===== config.mk =====
export PLATFORM = ihp-sg13g2
export DESIGN_NAME = alu_pipe
export DESIGN_NICKNAME = d
export VERILOG_FILES = /design/src/rtl/alu_pipe.sv
export SDC_FILE = /design/constraint.sdc
export NUM_CORES = 1
export LEC_CHECK = 0
export ABC_AREA = 1
export BUFFER_PORTS_ARGS = -buffer_cell sg13g2_buf_2
export CORE_UTILIZATION = 60
export DETAILED_ROUTE_END_ITERATION = 10
export GPL_TIMING_DRIVEN = 0
export PLACE_DENSITY = 0.93
export SKIP_CTS_REPAIR_TIMING = 1
export SLEW_MARGIN = 20
export SYNTH_ARGS = -nofsm -noshare
export SYNTH_HDL_FRONTEND = slang
export SYNTH_SLANG_ARGS = --single-unit

===== constraint.sdc =====
create_clock -name clk -period 4.86 [get_ports clk]
set_clock_uncertainty 0.2 [all_clocks]
set_input_delay 1.458 -clock clk [delete_from_list [all_inputs] [get_ports clk]]
set_output_delay 1.458 -clock clk [all_outputs]
set_load 0.05 [all_outputs]

===== src/rtl/alu_pipe.sv =====
// Two-stage pipelined ALU with valid/ready handshake and an architectural NZCV register.
// Stage 1 holds the operands and computes the result; stage 2 holds the result for writeback.
module alu_pipe #(
    parameter int         WIDTH       = 32,
    parameter logic [3:0] FLAGS_RESET = 4'b0000
) (
    input  logic             clk,
    input  logic             reset,
    input  logic             in_valid,
    output logic             in_ready,
    input  logic [1:0]       op,
    input  logic [3:0]       cmd,
    input  logic             set_flags,
    input  logic [WIDTH-1:0] a,
    input  logic [WIDTH-1:0] b,
    output logic             out_valid,
    input  logic             out_ready,
    output logic [WIDTH-1:0] result,
    output logic             wr_en,
    output logic [3:0]       res_flags,
    output logic [3:0]       flags
);

    localparam logic [1:0] OP_DP  = 2'd0;
    localparam logic [1:0] OP_MEM = 2'd1;
    localparam logic [1:0] OP_BR  = 2'd2;
    localparam logic [1:0] OP_RSV = 2'd3;

    localparam logic [3:0] C_AND = 4'b0000, C_EOR = 4'b0001, C_SUB = 4'b0010, C_RSB = 4'b0011;
    localparam logic [3:0] C_ADD = 4'b0100, C_ADC = 4'b0101, C_SBC = 4'b0110, C_RSC = 4'b0111;
    localparam logic [3:0] C_TST = 4'b1000, C_TEQ = 4'b1001, C_CMP = 4'b1010, C_CMN = 4'b1011;
    localparam logic [3:0] C_ORR = 4'b1100, C_MOV = 4'b1101, C_BIC = 4'b1110, C_MVN = 4'b1111;

    typedef struct packed {
        logic [1:0]       op;
        logic [3:0]       cmd;
        logic             set_flags;
        logic [WIDTH-1:0] a;
        logic [WIDTH-1:0] b;
    } req_t;

    typedef struct packed {
        logic [WIDTH-1:0] result;
        logic             wr_en;
        logic [3:0]       nzcv;
    } rsp_t;

    req_t s1;
    req_t req_in;
    logic s1_valid;
    rsp_t rsp;

    logic stall, accept, advance;

    assign stall    = out_valid & ~out_ready;
    assign in_ready = ~(s1_valid & stall);
    assign accept   = in_valid & in_ready;
    assign advance  = s1_valid & ~stall;

    assign req_in = '{op: op, cmd: cmd, set_flags: set_flags, a: a, b: b};

    // Every arithmetic op reduces to x + y + cin; logic ops bypass the adder
    // and carry C/V through from the architectural register.
    logic [WIDTH-1:0] x, y, logic_res, res;
    logic [WIDTH:0]   sum;
    logic             cin, arith, wr, c_out, v_out;

    always_comb begin
        x         = s1.a;
        y         = s1.b;
        cin       = 1'b0;
        arith     = 1'b1;
        logic_res = '0;
        wr        = 1'b1;
        case (s1.op)
            OP_DP: begin
                case (s1.cmd)
                    C_AND: begin arith = 1'b0; logic_res = s1.a & s1.b; end
                    C_EOR: begin arith = 1'b0; logic_res = s1.a ^ s1.b; end
                    C_SUB: begin y = ~s1.b; cin = 1'b1; end
                    C_RSB: begin x = s1.b; y = ~s1.a; cin = 1'b1; end
                    C_ADD: ;
                    C_ADC: cin = flags[1];
                    C_SBC: begin y = ~s1.b; cin = flags[1]; end
                    C_RSC: begin x = s1.b; y = ~s1.a; cin = flags[1]; end
                    C_TST: begin arith = 1'b0; logic_res = s1.a & s1.b; wr = 1'b0; end
                    C_TEQ: begin arith = 1'b0; logic_res = s1.a ^ s1.b; wr = 1'b0; end
                    C_CMP: begin y = ~s1.b; cin = 1'b1; wr = 1'b0; end
                    C_CMN: wr = 1'b0;
                    C_ORR: begin arith = 1'b0; logic_res = s1.a | s1.b; end
                    C_MOV: begin arith = 1'b0; logic_res = s1.b; end
                    C_BIC: begin arith = 1'b0; logic_res = s1.a & ~s1.b; end
                    C_MVN: begin arith = 1'b0; logic_res = ~s1.b; end
                    default: ;
                endcase
            end
            OP_MEM: y = s1.cmd[3] ? s1.b : '0;
            OP_BR:  ;
            OP_RSV: begin arith = 1'b0; logic_res = '0; wr = 1'b0; end
            default: ;
        endcase
    end

    assign sum   = {1'b0, x} + {1'b0, y} + {{WIDTH{1'b0}}, cin};
    assign res   = arith ? sum[WIDTH-1:0] : logic_res;
    assign c_out = arith ? sum[WIDTH] : flags[1];
    assign v_out = arith ? ((x[WIDTH-1] == y[WIDTH-1]) && (res[WIDTH-1] != x[WIDTH-1])) : flags[0];

    assign rsp.result = res;
    assign rsp.wr_en  = wr;
    assign rsp.nzcv   = {res[WIDTH-1], (res == '0), c_out, v_out};

    // Flags commit as the op leaves stage 1, so a carry consumer that reaches
    // stage 1 always sees every older op already folded into flags.
    always_ff @(posedge clk) begin
        if (reset) begin
            s1_valid  <= 1'b0;
            s1        <= '0;
            out_valid <= 1'b0;
            result    <= '0;
            wr_en     <= 1'b0;
            res_flags <= 4'b0000;
            flags     <= FLAGS_RESET;
        end else begin
            if (accept) begin
                s1_valid <= 1'b1;
                s1       <= req_in;
            end else if (advance) begin
                s1_valid <= 1'b0;
            end
            if (!stall)
                out_valid <= s1_valid;
            if (advance) begin
                result    <= rsp.result;
                wr_en     <= rsp.wr_en;
                res_flags <= rsp.nzcv;
                if (s1.op == OP_DP && s1.set_flags)
                    flags <= rsp.nzcv;
            end
        end
    end

endmodule


; ---- Word-level counts from Yosys, hierarchy flattened
; Index checks and enable logic that the tools add are counted.
; W data, S select, Z words.
[totals]
regBits = 114
out_inout_bits = 43
elab_cells = 77
[op_classes]
n_addsub = 2
eq_ne = 18
mux = 18
bitwise_logic = 13
reduce_logical = 15
[op_table]
columns = cell, count
row1 = $pmux W32 S6, 1
row2 = $mux W32, 5
row3 = $pmux W32 S2, 2
row4 = $and A32 B32 Y32, 2
row5 = $not A32 Y32, 2
row6 = $add A32 B32 Y33, 1
row7 = $add A33 B1 Y33, 1
row8 = $eq A4 B4 Y1 const B, 8
row9 = $logic_not A32 Y1, 1
row10 = $or A32 B32 Y32, 1
row11 = $xor A32 B32 Y32, 1
row12 = $eq A4 B3 Y1 const B, 3
row13 = $reduce_or A3 Y1, 3
row14 = $eq A4 B2 Y1 const B, 2
row15 = $reduce_or A8 Y1, 1
row16 = $mux W1, 7
row17 = $pmux W1 S2, 3
row18 = $reduce_or A2 Y1, 3
row19 = $and A1 B1 Y1, 4
row20 = $eq A4 B1 Y1 const B, 1
row21 = $logic_not A4 Y1, 1
row22 = $reduce_or A4 Y1, 1
row23 = $not A1 Y1, 3
row24 = $eq A2 B1 Y1 const B, 1
row25 = other kinds (7), 8

; ---- Depth between registers and ports, before layout
; Gate-level depths: netlist (run 1).
[depth]
ltp_word = 10
ltp_mapped = 46
depth_no_buf = 45

; ---- Worst setup path after synthesis (run 1)
; OpenSTA, ideal clock, no wires.
[synth_path]
kind = input to output
from = input out_ready
to = output in_ready
arrival_time_ps = 1865
required_time_ps = 3202
slack_ps = 1337
stages = 2
path_buffers = 0
cell_sequence = inv_1 -> nand3_1
[synth_between]
elab_chain_cells = 4
[synth_lines]
columns = item, line_no
row1 = from (decl), 17  ; input logic out_ready,
row2 = $not A1 Y1, 55  ; assign stall = out_valid & ~out_ready;
row3 = $and A1 B1 Y1, 55
row4 = $and A1 B1 Y1, 56  ; assign in_ready = ~(s1_valid & stall);
row5 = $not A1 Y1, 56
row6 = to (decl), 10  ; output logic in_ready,
; Every way passes these cells.

; ---- Worst setup path after layout (run 1)
[layout_path]
from = register s1[69] (netlist bit)
to = register res_flags[2]
[layout_between]
elab_chain_cells = 6
word_cells_on_any_way = 12
cone_classes = 2 x add/sub / 2 x eq/ne / 6 x mux / 2 x reduce/logical
[layout_lines]
columns = item, line_no
row1 = from (decl), 48  ; req_t s1;
row2 = from (signal assigned), 127  ; s1 <= req_in;
row3 = $eq A2 B1 Y1 or $logic_not A2 Y1 (tied branches), 75  ; case (s1.op)
row4 = $pmux W32 S2 or $mux W32 (tied branches), 75
row5 = $add A32 B32 Y33, 104  ; assign sum = {1'b0, x} + {1'b0, y} + {{WIDTH{1'b0}}, cin};
row6 = $add A33 B1 Y33, 104
row7 = $mux W32 (*), 105  ; assign res = arith ? sum[WIDTH-1:0] : logic_res;
row8 = $logic_not A32 Y1 (*), 111  ; assign rsp.nzcv = {res[WIDTH-1], (res == '0), c_out, v_out};
row9 = to (signal assigned), 136  ; res_flags <= rsp.nzcv;
row10 = to (decl), 20  ; output logic [3:0] res_flags,
; Mark *: on every way between the ends. The rest lies on a longest branch, timed or not.
; A chain may end at the register's enable or synchronous reset.

==> results of run 1 <==
cells in the final DEF, fill, tap and decap left out, drive strengths merged:
cell	synthesis	final
buf	78	320
o21ai	249	249
a21oi	203	203
nand2	162	162
inv	122	137
dfrbpq	113	113
tiehi	1	113
nor2	88	88
nor2b	64	64
a22oi	43	43
nand3	42	42
nand2b	39	39
a21o	25	25
nor3	6	6
and2	6	6
nand4	3	3
nand3b	2	2
xnor2	1	1
or2	1	1
final timing paths:
kind	from	endpoint	slack, ps	cells after the start
setup / recovery	s1[69]$_SDFFE_PP0P_	res_flags[2]$_SDFFE_PP0P_	320	34
hold / removal	s1[64]$_SDFFE_PP0P_	s1[64]$_SDFFE_PP0P_	120	2
setup reg to reg	s1[69]$_SDFFE_PP0P_	res_flags[2]$_SDFFE_PP0P_	320	34
hold reg to reg	s1[64]$_SDFFE_PP0P_	s1[64]$_SDFFE_PP0P_	120	2
through the flow:
step	worst slack (ps)	power (W)	TNS [ps]	util
after floorplan	1337	0.001750	0	-
after global placement	1010	0.001876	0	0.6933
after detailed placement	38.71	0.001920	0	0.7152
after CTS	-7.825	0.003299	-12.19	0.7797
after global routing	47.27	0.003426	0	0.7809
final	318.4	0.003320	0	0.7809
layout make-up:
class | instances | share of cell area
repair buffers | 193 | 0.08481
plain buffers | 78 | 0.03190
flip-flops and latches | 113 | 0.2888
clock buffers | 49 | 0.07847
inverters | 122 | 0.03474
multi-input cells | 934 | 0.4343
tie cells | 113 | 0.04278
clock inverters | 15 | 0.004259
sequential cells by signal, summed over array words and instances, names as in the netlist:
register and flops:
flags 4, out_valid 1, res_flags 3, result 32
s1 71, s1_valid 1, wr_en 1
per-layer routing:
| layer | up-vias | routed length (um) |
|---|---|---|
| Metal4 | 39 | 6220 |
| Metal2 | 4572 | 19890 |
| Metal5 | - | 426 |
| Metal1 | 4938 | - |
| Metal3 | 873 | 16580 |
critical path, delay by kind of cell, from the launching register on:
kind	cells	cell delay, ps
buffers and inverters	19	2530
AND/OR/NAND/NOR	13	1280
flip-flops	1	220
AO/OA/AOI/OAI	2	180
cell families (layout without fill, tap and decap cells):
| family | after synthesis | after routing |
|---|---|---|
| AOI/OAI and AO/OA | 520 | 520 |
| xor gates and xnor gates | 1 | 1 |
| buffers and inverters | 200 | 457 |
| DFF | 113 | 113 |
| other | 1 | 113 |
| and+or+nand+nor | 413 | 413 |
report_power, final:
| group | internal, W | switching, W |
|---|---|---|
| Sequential | 0.00134 | 0.0000320 |
| Combinational | 0.000194 | 0.000378 |
| Clock | 0.000983 | 0.000396 |
| Total | 0.00251 | 0.000806 |
==> results.env, run 1 <==
NWELLTAPS=0
ROOT_BUFFER_CELL='sg13g2_buf_8'
ANTENNA_VIOLATIONS_BEFORE_REPAIR=0
WORST-PATH-MAX-FANOUT=8
CLK_PIN_SLEW_WORST_PATHS_PS=20
FLOORPLAN.INITIALDENSITY=0.6169
POSTSYNTHCELLCOUNT=1248
RUN_STATUS='finished, violations left'
CRIT_PATH_END_KIND='register'
SYNTH_MUX_AREA_FRAC=0
PLACED_CELLS_INCL_TAPS=1551
SYNTH.TOP_CELL.AREA_SHARE=0.3656
FINAL_LAYOUT_SIZE_SUFFIX_GT1_FRAC=0.1311
NETLIST_AREA_MM2=0.01514
TIMING.HOLD.WORST.CLASS='reg2reg'
NFILLCELLS=1072
FLOORPLAN.ROWS=41
FIRST_PASS_GRT_WIRE_LENGTH_UM=64810
CRITPATHLAUNCHTYPE='register'
CLOCK_TREE.BUFFER_DEPTH=3
RELSLEWSLACK=0.7982
DIE_Y_UM=193.9
YOSYS.AREA_SHARE.SIMPLE=0.2261
WORST-ENDPOINT-REQUIRED_PS=4900
GRT_PASS1_VIAS=9509
SETUP_REPAIR_AFTER_GLOBAL_ROUTING_MISSED_ITS_MARGIN='no'
SYNTH.CELLS.MOST_FREQUENT='sg13g2_o21ai_1 (249), sg13g2_a21oi_1 (203), sg13g2_nand2_1 (136)'
CRIT_TYPE='reg2reg'
PORT_BUF_INSERTS=117
YOSYSTOPAREACELL='sg13g2_dfrbpq_1'
AREA.SEQUENTIAL_MM2=0.005536
DRV_FANOUT=1
GLOBAL_ROUTE.USAGE.METAL2=0.3869
CAP_VIOLATIONS=0
GR-USAGE-ALL-LAYERS=0.1525
WORST_SLEW_PIN_SLEW_PS=505.9
PLACE.GP.CONGESTION=0.5173
PIN_COUNT_OF_THE_BIGGEST_NET_ENTERING_GLOBAL_ROUTING=17
YOSYS_REGISTER_BITS=113
HPWLAFTERDP_UM=33610
DIEWIDTH_UM=193.9
FINAL_NETS=1679
VDD_DROP_MAX_mV=4.037
FAILED_CHECKS='max-fanout violations'
ARRIVAL_PS=4580
CTS_MADE_BUFFERS=49
DETAIL_ROUTE.VIAS_PER_CELL=6.445
GRT_UTIL_METAL4=0.03213
INITIAL_DETAILED_ROUTING_VIOLATION_COUNT=1182
DIE-AREA_MM2=0.03759
ANTENNA-DIODE-COUNT=0
GRT_MAX_USAGE_LAYER='Metal2'
SYNTH-WARNING-COUNT=1
DETAIL_ROUTE.DRC_VIOLATIONS=0
DOMINANT_CELLS_BY_AREA_AFTER_SYNTHESIS='sg13g2_dfrbpq_1 (37%), sg13g2_o21ai_1 (15%), sg13g2_a21oi_1 (12%)'
YOSYS.AREA_SHARE.XOR_XNOR=0.0009585
GRT_USE_METAL3=0.2129
SLOWEST_STAGE='sg13g2_dfrbpq_1'
POSTROUTEWIRELENGTH_UM=43110
DRT-PASS1-ITER-COUNT=5
CRITICAL-PATH-TOP-CELL-BY-COUNT='sg13g2_buf_2'
SYNTH_COMPOUND_GATE_AREA_SHARE=0.3226
VIAS=10420
TRITONCTS='done'
HTREE_NUM_LEVELS=5
ROUTEDWLPERCELL_UM=26.66
SYN_AVG_CELL_AREA_UM2=12.14
FLOORPLAN.CORE_AREA_MM2=0.02455
SETUP-VIOLATIONS-FINAL=0
YOSYSMOSTFREQUENTCELL='sg13g2_o21ai_1'
FINAL_CELL_AREA_MM2=0.01917
WORST_HOLD_CHECK_SLACK_PS=115.8
FINISH.CELL_COUNT_WITHOUT_FILLERS=1617
ANT_NETS=0
CLOCK.FMAX_MHz=220.2
GR-TOTAL-OVERFLOW=0
SLEW_VIOL_FINAL=0
FIN_CRIT_SH=0.9345
YOSYSSEQAREASHARE=0.3656
CLOCK_SINKS=113
PERIOD_MINUS_SLACK_PS=4542
CRITICAL_PATH.MAX_STAGE_DELAY_PS=220
NUM_PORTS=118
FINAL-HOLD-VIOLATION-COUNT=0
LIBRARY_CELLS_USED_BY_SYNTHESIS=27
MULTI_INPUT_COMB_AREA_MM2=0.008324
YS_DOMINANT_REG_CELL='sg13g2_dfrbpq_1'
DETAILED_PLACE.AREA_MM2=0.01756
WORST_SKEW_PAIR_LATENCY_PS=370
POWER_LEAKAGE_nW=473.9
SYN_TO_LAYOUT_AREA_DELTA_PCT=26.57
SYNTH_COMB_AREA_LEADER='compound AO/OA/AOI/OAI gates'
POWER.DENSITY_mW_PER_MM2=173.2
Power figures use the tool's default switching activity.
==> run 2: changes to the inputs <==
--- a/config.mk
+++ b/config.mk
@@ -7,7 +7,9 @@
 export LEC_CHECK = 0
 export ABC_AREA = 1
 export BUFFER_PORTS_ARGS = -buffer_cell sg13g2_buf_2
+export CAP_MARGIN = 20
 export CORE_UTILIZATION = 60
+export CTS_BUF_LIST = sg13g2_buf_8
 export DETAILED_ROUTE_END_ITERATION = 10
 export GPL_TIMING_DRIVEN = 0
 export PLACE_DENSITY = 0.93
==> run 2 against run 1 <==
  * The run still ends with max-fanout violations unresolved
  * Wire length down 1.8%
  * Sequential power about the same
  * Fmax increased by 0.14%
  * Critical endpoint unchanged
==> results.env, run 2 (synthesis gave the netlist of run 1 again) <==
RUN_STATUS='finished, violations left'
FAILED_CHECKS='max-fanout violations'
CRITICAL-PATH-TOP-CELL-BY-COUNT='sg13g2_buf_2'
WORST_SLEW_PIN_SLEW_PS=525.9  # +19.98 ps
FLOORPLAN.INITIALDENSITY=0.6169  # unchanged
LARGEST_REGISTER_FFS=71  # unchanged
DETAIL_ROUTE.DRC_VIOLATIONS=0  # unchanged
POWER.DENSITY_mW_PER_MM2=161.5  # -6.8%
CRITICAL_PATH.MAX_STAGE_DELAY_PS=220  # about the same
DIE-AREA_MM2=0.03759  # unchanged
FIRST_PASS_GRT_WIRE_LENGTH_UM=63660  # -1.8%
CTS_MADE_BUFFERS=49  # unchanged
ANTENNA-DIODE-COUNT=0  # unchanged
REGTOREGENDPOINT='res_flags[2]$_SDFFE_PP0P_'
VDD_DROP_MAX_mV=4.198  # +4.0%
FINAL-HOLD-VIOLATION-COUNT=0  # unchanged
DETAIL_ROUTE.VIAS_PER_CELL=6.414  # -0.49%
SLEW_VIOL_FINAL=0  # unchanged
SETUP-VIOLATIONS-FINAL=0  # unchanged
REG_TOP3='s1 (71), result (32), flags (4)'
CLOCK.FMAX_MHz=220.5  # +0.14%
PORT_BUF_INSERTS=117  # unchanged
NWELLTAPS=0  # unchanged
PIN_COUNT_OF_THE_BIGGEST_NET_ENTERING_GLOBAL_ROUTING=17  # unchanged
R2R-START='s1[68]$_SDFFE_PP0P_'
GRT_PASS1_VIAS=9388  # -1.3%
SYN_TO_LAYOUT_AREA_DELTA_PCT=24.18
GR-USAGE-ALL-LAYERS=0.1495  # -0.002963
CAP_VIOLATIONS=0  # unchanged
SETUP_REPAIR_AFTER_GLOBAL_ROUTING_MISSED_ITS_MARGIN='no'
FLOORPLAN.ROWS=41  # unchanged
WORST-PATH-MAX-FANOUT=8  # unchanged
FIN_CRIT_SH=0.9332  # -0.001325
CRIT_PATH_END='res_flags[2]$_SDFFE_PP0P_'
HPWLAFTERDP_UM=33610  # unchanged
CLOCK_TREE.BUFFER_DEPTH=3  # unchanged
REGISTER_WITH_THE_MOST_FLIP_FLOPS='s1'
CLOCK_SINKS=113  # unchanged
WORST_HOLD_CHECK_SLACK_PS=120.5  # +4.691 ps
MOSTFREQUENTLAYOUTCELL='sg13g2_o21ai_1'
ARRIVAL_PS=4510  # -70 ps
FINISH.CELL_COUNT_WITHOUT_FILLERS=1615  # -0.12%
FINAL_LAYOUT_SIZE_SUFFIX_GT1_FRAC=0.1313  # +0.0001624
FINAL_CELL_AREA_MM2=0.01881  # -1.9%
GR-TOTAL-OVERFLOW=0  # unchanged
TIMING.CRITICAL_PATH.FROM='s1[68]$_SDFFE_PP0P_'
CRIT_TYPE='reg2reg'
FINAL_NETS=1677  # -0.12%
FLOORPLAN.CORE_AREA_MM2=0.02455  # unchanged
WORST_SKEW_PAIR_LATENCY_PS=300  # -70 ps
MOSTFREQUENTLAYOUTCELLS='sg13g2_o21ai_1 (249), sg13g2_a21oi_1 (203), sg13g2_buf_1 (139)'
NFILLCELLS=1150  # +7.3%
CRIT_PATH_END_KIND='register'
TRITONCTS='done'
ANT_NETS=0  # unchanged
POSTROUTEWIRELENGTH_UM=42350  # -1.8%
R2R_CELLS=35  # +2.9%
INITIAL_DETAILED_ROUTING_VIOLATION_COUNT=1273  # +7.7%
ROOT_BUFFER_CELL='sg13g2_buf_8'
DIEWIDTH_UM=193.9  # unchanged
ANTENNA_VIOLATIONS_BEFORE_REPAIR=0  # unchanged
PLACED_CELLS_INCL_TAPS=1551  # unchanged
TIMING.REG2REG.SETUP_SLACK_PS=320  # about the same
SLOWEST_STAGE='sg13g2_dfrbpq_1'
WORST-ENDPOINT-REQUIRED_PS=4830  # -70 ps
POWER_LEAKAGE_nW=475.6  # +0.37%
NUM_PORTS=118  # unchanged
CRITPATHLAUNCHTYPE='register'
RELSLEWSLACK=0.7903  # -0.007967
TIMING.HOLD.WORST.CLASS='reg2reg'
CLK_PIN_SLEW_WORST_PATHS_PS=20  # about the same
VIAS=10360  # -0.61%
PLACE.GP.CONGESTION=0.5173  # unchanged
DRV_FANOUT=1  # unchanged
HTREE_NUM_LEVELS=5  # unchanged
DRT-PASS1-ITER-COUNT=5  # unchanged
PERIOD_MINUS_SLACK_PS=4535  # -6.438 ps
ROUTEDWLPERCELL_UM=26.22  # -1.6%
DIE_Y_UM=193.9  # unchanged
DETAILED_PLACE.AREA_MM2=0.01756  # unchanged
-- run 2: how the worst min path moves through the flow --
stage | startpoint | to | slack [ps] | cells after the start
final | s1[64]$_SDFFE_PP0P_ | s1[64]$_SDFFE_PP0P_ | 120 | 2
after global routing | s1[64]$_SDFFE_PP0P_ | s1[64]$_SDFFE_PP0P_ | 130 | 2
after CTS | s1[64]$_SDFFE_PP0P_ | s1[64]$_SDFFE_PP0P_ | 110 | 2
after detailed placement | s1[64]$_SDFFE_PP0P_ | s1[64]$_SDFFE_PP0P_ | 90 | 2
after global placement | s1[64]$_SDFFE_PP0P_ | s1[64]$_SDFFE_PP0P_ | 90 | 2
after floorplan | s1[64]$_SDFFE_PP0P_ | s1[64]$_SDFFE_PP0P_ | 70 | 2
-- run 2: layout make-up --
cell class	count	area (um^2)	area share
tie cells	113	820.1	0.04361
clock inverters	15	81.65	0.004342
multi-input cells	934	8324	0.4426
clock buffers	49	1156	0.06146
inverters	122	665.9	0.03541
repair buffers	191	1611	0.08567
plain buffers	78	611.5	0.03251
flip-flops and latches	113	5536	0.2944
-- run 2: metrics by stage --
stage	utilization	worst slack, ps	total power (W)	TNS [ps]
after global placement	0.6933	1010	0.001876	0
after floorplan	-	1337	0.001750	0
after global routing	0.7661	15.50	0.003138	0
final	0.7661	324.8	0.003037	0
after CTS	0.7656	-11.49	0.003015	-19.03
after detailed placement	0.7152	38.71	0.001920	0
-- run 2: power breakdown --
part           internal (W)  switching, W
registers           0.00134     0.0000317
clock network      0.000745      0.000356
logic              0.000194      0.000374
-- run 2: critical path, delay by kind of cell, from the launching register on --
family	cells	cell delay, ps
buffers and inverters	20	2640
flip-flops	1	220
AO/OA/AOI/OAI	2	180
AND/OR/NAND/NOR	13	1200
-- run 2: metal layers --
metal / share of wire / wire length, um / global-route usage / vias up
Metal5: 0.0062 / 262 / 0 / -
Metal4: 0.13 / 5655 / 0.02810 / 36
Metal3: 0.39 / 16570 / 0.2112 / 829
Metal2: 0.47 / 19860 / 0.3797 / 4560
Metal1: - / - / - / 4933
==> run 3: changes to the inputs <==
--- a/config.mk
+++ b/config.mk
@@ -8,12 +8,13 @@
 export ABC_AREA = 1
 export BUFFER_PORTS_ARGS = -buffer_cell sg13g2_buf_2
 export CAP_MARGIN = 20
-export CORE_UTILIZATION = 60
+export CORE_UTILIZATION = 53
 export CTS_BUF_LIST = sg13g2_buf_8
 export DETAILED_ROUTE_END_ITERATION = 10
 export GPL_TIMING_DRIVEN = 0
-export PLACE_DENSITY = 0.93
+export PLACE_DENSITY = 0.85
 export SKIP_CTS_REPAIR_TIMING = 1
+export SKIP_LAST_GASP = 1
 export SLEW_MARGIN = 20
 export SYNTH_ARGS = -nofsm -noshare
 export SYNTH_HDL_FRONTEND = slang
==> run 3 against run 2 <==
  * The run still ends with max-fanout violations unresolved
  * Critical path depth shrank 1
  * Design area is essentially flat
  * Power shrank 0.27%
==> results.env, run 3 (synthesis gave the netlist of run 1 again) <==
DR_WL_METAL3_UM=17080  # +3.0%
FLOORPLAN.ROWS=44  # +7.3%
PORT_BUF_INSERTS=117  # unchanged
POWER_SWITCHING_SHARE=0.2488  # -0.002034
HOLD_PATH.STARTPOINT='s1[64]$_SDFFE_PP0P_'
REG_TOP3='s1 (71), result (32), flags (4)'
GR-USAGE-ALL-LAYERS=0.1308  # -0.01875
DESIGN_POWER_TOTAL_W=0.003029  # -0.27%
R2R_CELLS=34  # -2.9%
DIE-AREA_MM2=0.04163  # +11%
SHARE_SEQ_OF_TOTAL_POWER=0.451  # about the same
GR-TOTAL-OVERFLOW=0  # unchanged
NWELLTAPS=0  # unchanged
CLOCK_POWER_SHARE=0.363  # about the same
DETAIL_ROUTE.DRC_VIOLATIONS=0  # unchanged
FAILED_CHECKS='max-fanout violations'
METAL4WIRELENGTH_UM=4214  # -25%
SYN_TO_LAYOUT_AREA_DELTA_PCT=24.20  # about the same
REGTOREGENDPOINT='flags[2]$_SDFFE_PP0P_'
DETAIL_ROUTE.VIAS_PER_CELL=6.207  # -3.2%
VIAS=10030  # -3.2%
ANTENNA-DIODE-COUNT=0  # unchanged
HPWLAFTERDP_UM=33650  # about the same
FLOORPLAN.CORE_AREA_MM2=0.02802  # +14%
MIN_DELAY_WORST_ENDPOINT='s1[64]$_SDFFE_PP0P_'
REGISTER_WITH_THE_MOST_FLIP_FLOPS='s1'
TIMING.HOLD.WORST.CLASS='reg2reg'
ANTENNA_VIOLATIONS_BEFORE_REPAIR=0  # unchanged
TRITONCTS='done'
PIN_COUNT_OF_THE_BIGGEST_NET_ENTERING_GLOBAL_ROUTING=17  # unchanged
WORST_SLEW_PIN_SLEW_PS=468.9  # -56.97 ps
POWER.NET_SWITCHING_W=0.0007535  # -1.1%
CLOCK.FMAX_MHz=222.5  # +0.90%
ROOT_BUFFER_CELL='sg13g2_buf_8'
WORST-ENDPOINT-REQUIRED_PS=4830  # about the same
CRITPATHLAUNCHTYPE='register'
NFILLCELLS=1456  # +27%
CLK_PIN_SLEW_WORST_PATHS_PS=20  # about the same
CRIT_PATH_END_KIND='register'
FLOORPLAN.INITIALDENSITY=0.5405  # -0.07646
CLOCK_SINKS=113  # unchanged
POSTROUTEWIRELENGTH_UM=41020  # -3.1%
P_INT_W=0.002275  # about the same
DIE_Y_UM=204.0  # +5.2%
DRV_FANOUT=1  # unchanged
ROUTEDWLPERCELL_UM=25.39  # -3.2%
MULTI_INPUT_COMB_AREA_MM2=0.008324  # unchanged
CRITICAL-PATH-TOP-CELL-BY-COUNT='sg13g2_buf_1'
RELSLEWSLACK=0.8130  # +0.02272
DRT-PASS1-ITER-COUNT=5  # unchanged
WORST_SKEW_PAIR_LATENCY_PS=310  # about the same
WORST-PATH-MAX-FANOUT=8  # unchanged
HTREE_NUM_LEVELS=5  # unchanged
POWER.DENSITY_mW_PER_MM2=161.0  # -0.29%
CTS_MADE_BUFFERS=49  # unchanged
CLOCK_TREE.BUFFER_DEPTH=3  # unchanged
POWER_LEAKAGE_nW=682.0  # +43%
FINAL_LAYOUT_SIZE_SUFFIX_GT1_FRAC=0.1300  # -0.001319
LARGEST_REGISTER_FFS=71  # unchanged
FINISH.CELL_COUNT_WITHOUT_FILLERS=1616  # +0.062%
INITIAL_DETAILED_ROUTING_VIOLATION_COUNT=953  # -25%
AREA.SEQUENTIAL_MM2=0.005536  # unchanged
SETUP-TNS-FINAL_PS=0  # unchanged
PLACE.GP.CONGESTION=0.5067  # -2.0%
FIN_CRIT_SH=0.9249  # -0.008305
NUM_PORTS=118  # unchanged
FINAL-HOLD-VIOLATION-COUNT=0  # unchanged
PERIOD_MINUS_SLACK_PS=4495  # -40.36 ps
MOSTFREQUENTLAYOUTCELLS='sg13g2_o21ai_1 (249), sg13g2_a21oi_1 (203), sg13g2_buf_1 (142)'
SLOWEST_STAGE='sg13g2_dfrbpq_1'
DRT-METAL2-WL_UM=19650  # -1.0%
ANT_NETS=0  # unchanged
SETUP_REPAIR_AFTER_GLOBAL_ROUTING_MISSED_ITS_MARGIN='no'
TIMING.REG2REG.SETUP_SLACK_PS=370  # +40 ps
ARRIVAL_PS=4470  # -40 ps
FINAL_NETS=1678  # +0.060%
WORST_HOLD_PATH.NUM_CELLS=2  # unchanged
PLACED_CELLS_INCL_TAPS=1551  # unchanged
CRIT_TYPE='reg2reg'
SETUP-VIOLATIONS-FINAL=0  # unchanged
SLEW_VIOL_FINAL=0  # unchanged
MOSTFREQUENTLAYOUTCELL='sg13g2_o21ai_1'
RUN_STATUS='finished, violations left'
R2R-START='s1[69]$_SDFFE_PP0P_'
FIRST_PASS_GRT_WIRE_LENGTH_UM=61980  # -2.6%
CRITICAL_PATH.MAX_STAGE_DELAY_PS=210  # about the same
LOGIC_GATE_SHARE_OF_TOTAL_POWER=0.187  # about the same
GRT_PASS1_VIAS=9209  # -1.9%
CAP_VIOLATIONS=0  # unchanged
ROUTED.TOP_LAYER='Metal5'
DIEWIDTH_UM=204.0  # +5.2%
VDD_DROP_MAX_mV=3.250  # -23%
run 3: cell types whose count changed in the layout (fill, tap and decap cells not counted):
cell / previous run / this run
sg13g2_buf_1: 139 / 142
sg13g2_buf_2: 127 / 125
run 3: critical path, delay by kind of cell, from the launching register on:
kind / cells / cell delay (ps)
buffers and inverters: 19 / 2520
AND/OR/NAND/NOR: 13 / 1240
flip-flops: 1 / 210
AO/OA/AOI/OAI: 2 / 190
run 3: stage by stage:
step	setup slack [ps]	area (um^2)	hold WS (ps)	utilization
6_report	365.2	18810	110.3	0.6713
5_1_grt	23.96	18810	125.8	0.6713
4_1_cts	127.1	18790	111.0	0.6707
3_5_place_dp	148.4	17560	103.9	0.6265
3_3_place_gp	993.0	17020	86.94	0.6074
2_1_floorplan	1337	15960	69.17	-
run 3: final cells by class:
cell class / count / share of cell area
buffer: 78 / 0.03251
clock buffer: 49 / 0.06144
clock inverter: 15 / 0.004341
inverter: 122 / 0.03540
multi-input combinational: 934 / 0.4426
sequential: 113 / 0.2943
tie: 113 / 0.04360
timing repair buffer: 192 / 0.08585
run 3: power by group through the flow:
stage               Sequential [W]  Combinational [W]  Clock [W]
floorplan                  0.00140           0.000346          0
global placement           0.00137           0.000512          0
detailed placement         0.00137           0.000549          0
CTS                        0.00137           0.000552    0.00110
global route               0.00137           0.000619    0.00114
finish                     0.00137           0.000565    0.00110
run 3: worst max path at each step:
stage,startpoint,endpoint,cells after the start
finish,s1[69]$_SDFFE_PP0P_,flags[2]$_SDFFE_PP0P_,34
global route,s1[69]$_SDFFE_PP0P_,flags[2]$_SDFFE_PP0P_,34
CTS,s1[69]$_SDFFE_PP0P_,flags[2]$_SDFFE_PP0P_,34
detailed placement,s1[69]$_SDFFE_PP0P_,flags[2]$_SDFFE_PP0P_,34
global placement,s1[69]$_SDFFE_PP0P_,res_flags[2]$_SDFFE_PP0P_,26
floorplan,out_ready,in_ready,2
run 3: metal layers:
layer / vias to the layer above / GRT usage
Metal4: 18 / 0.01210
Metal3: 634 / 0.1964
Metal5: - / 0
Metal1: 4933 / -
Metal2: 4445 / 0.3309
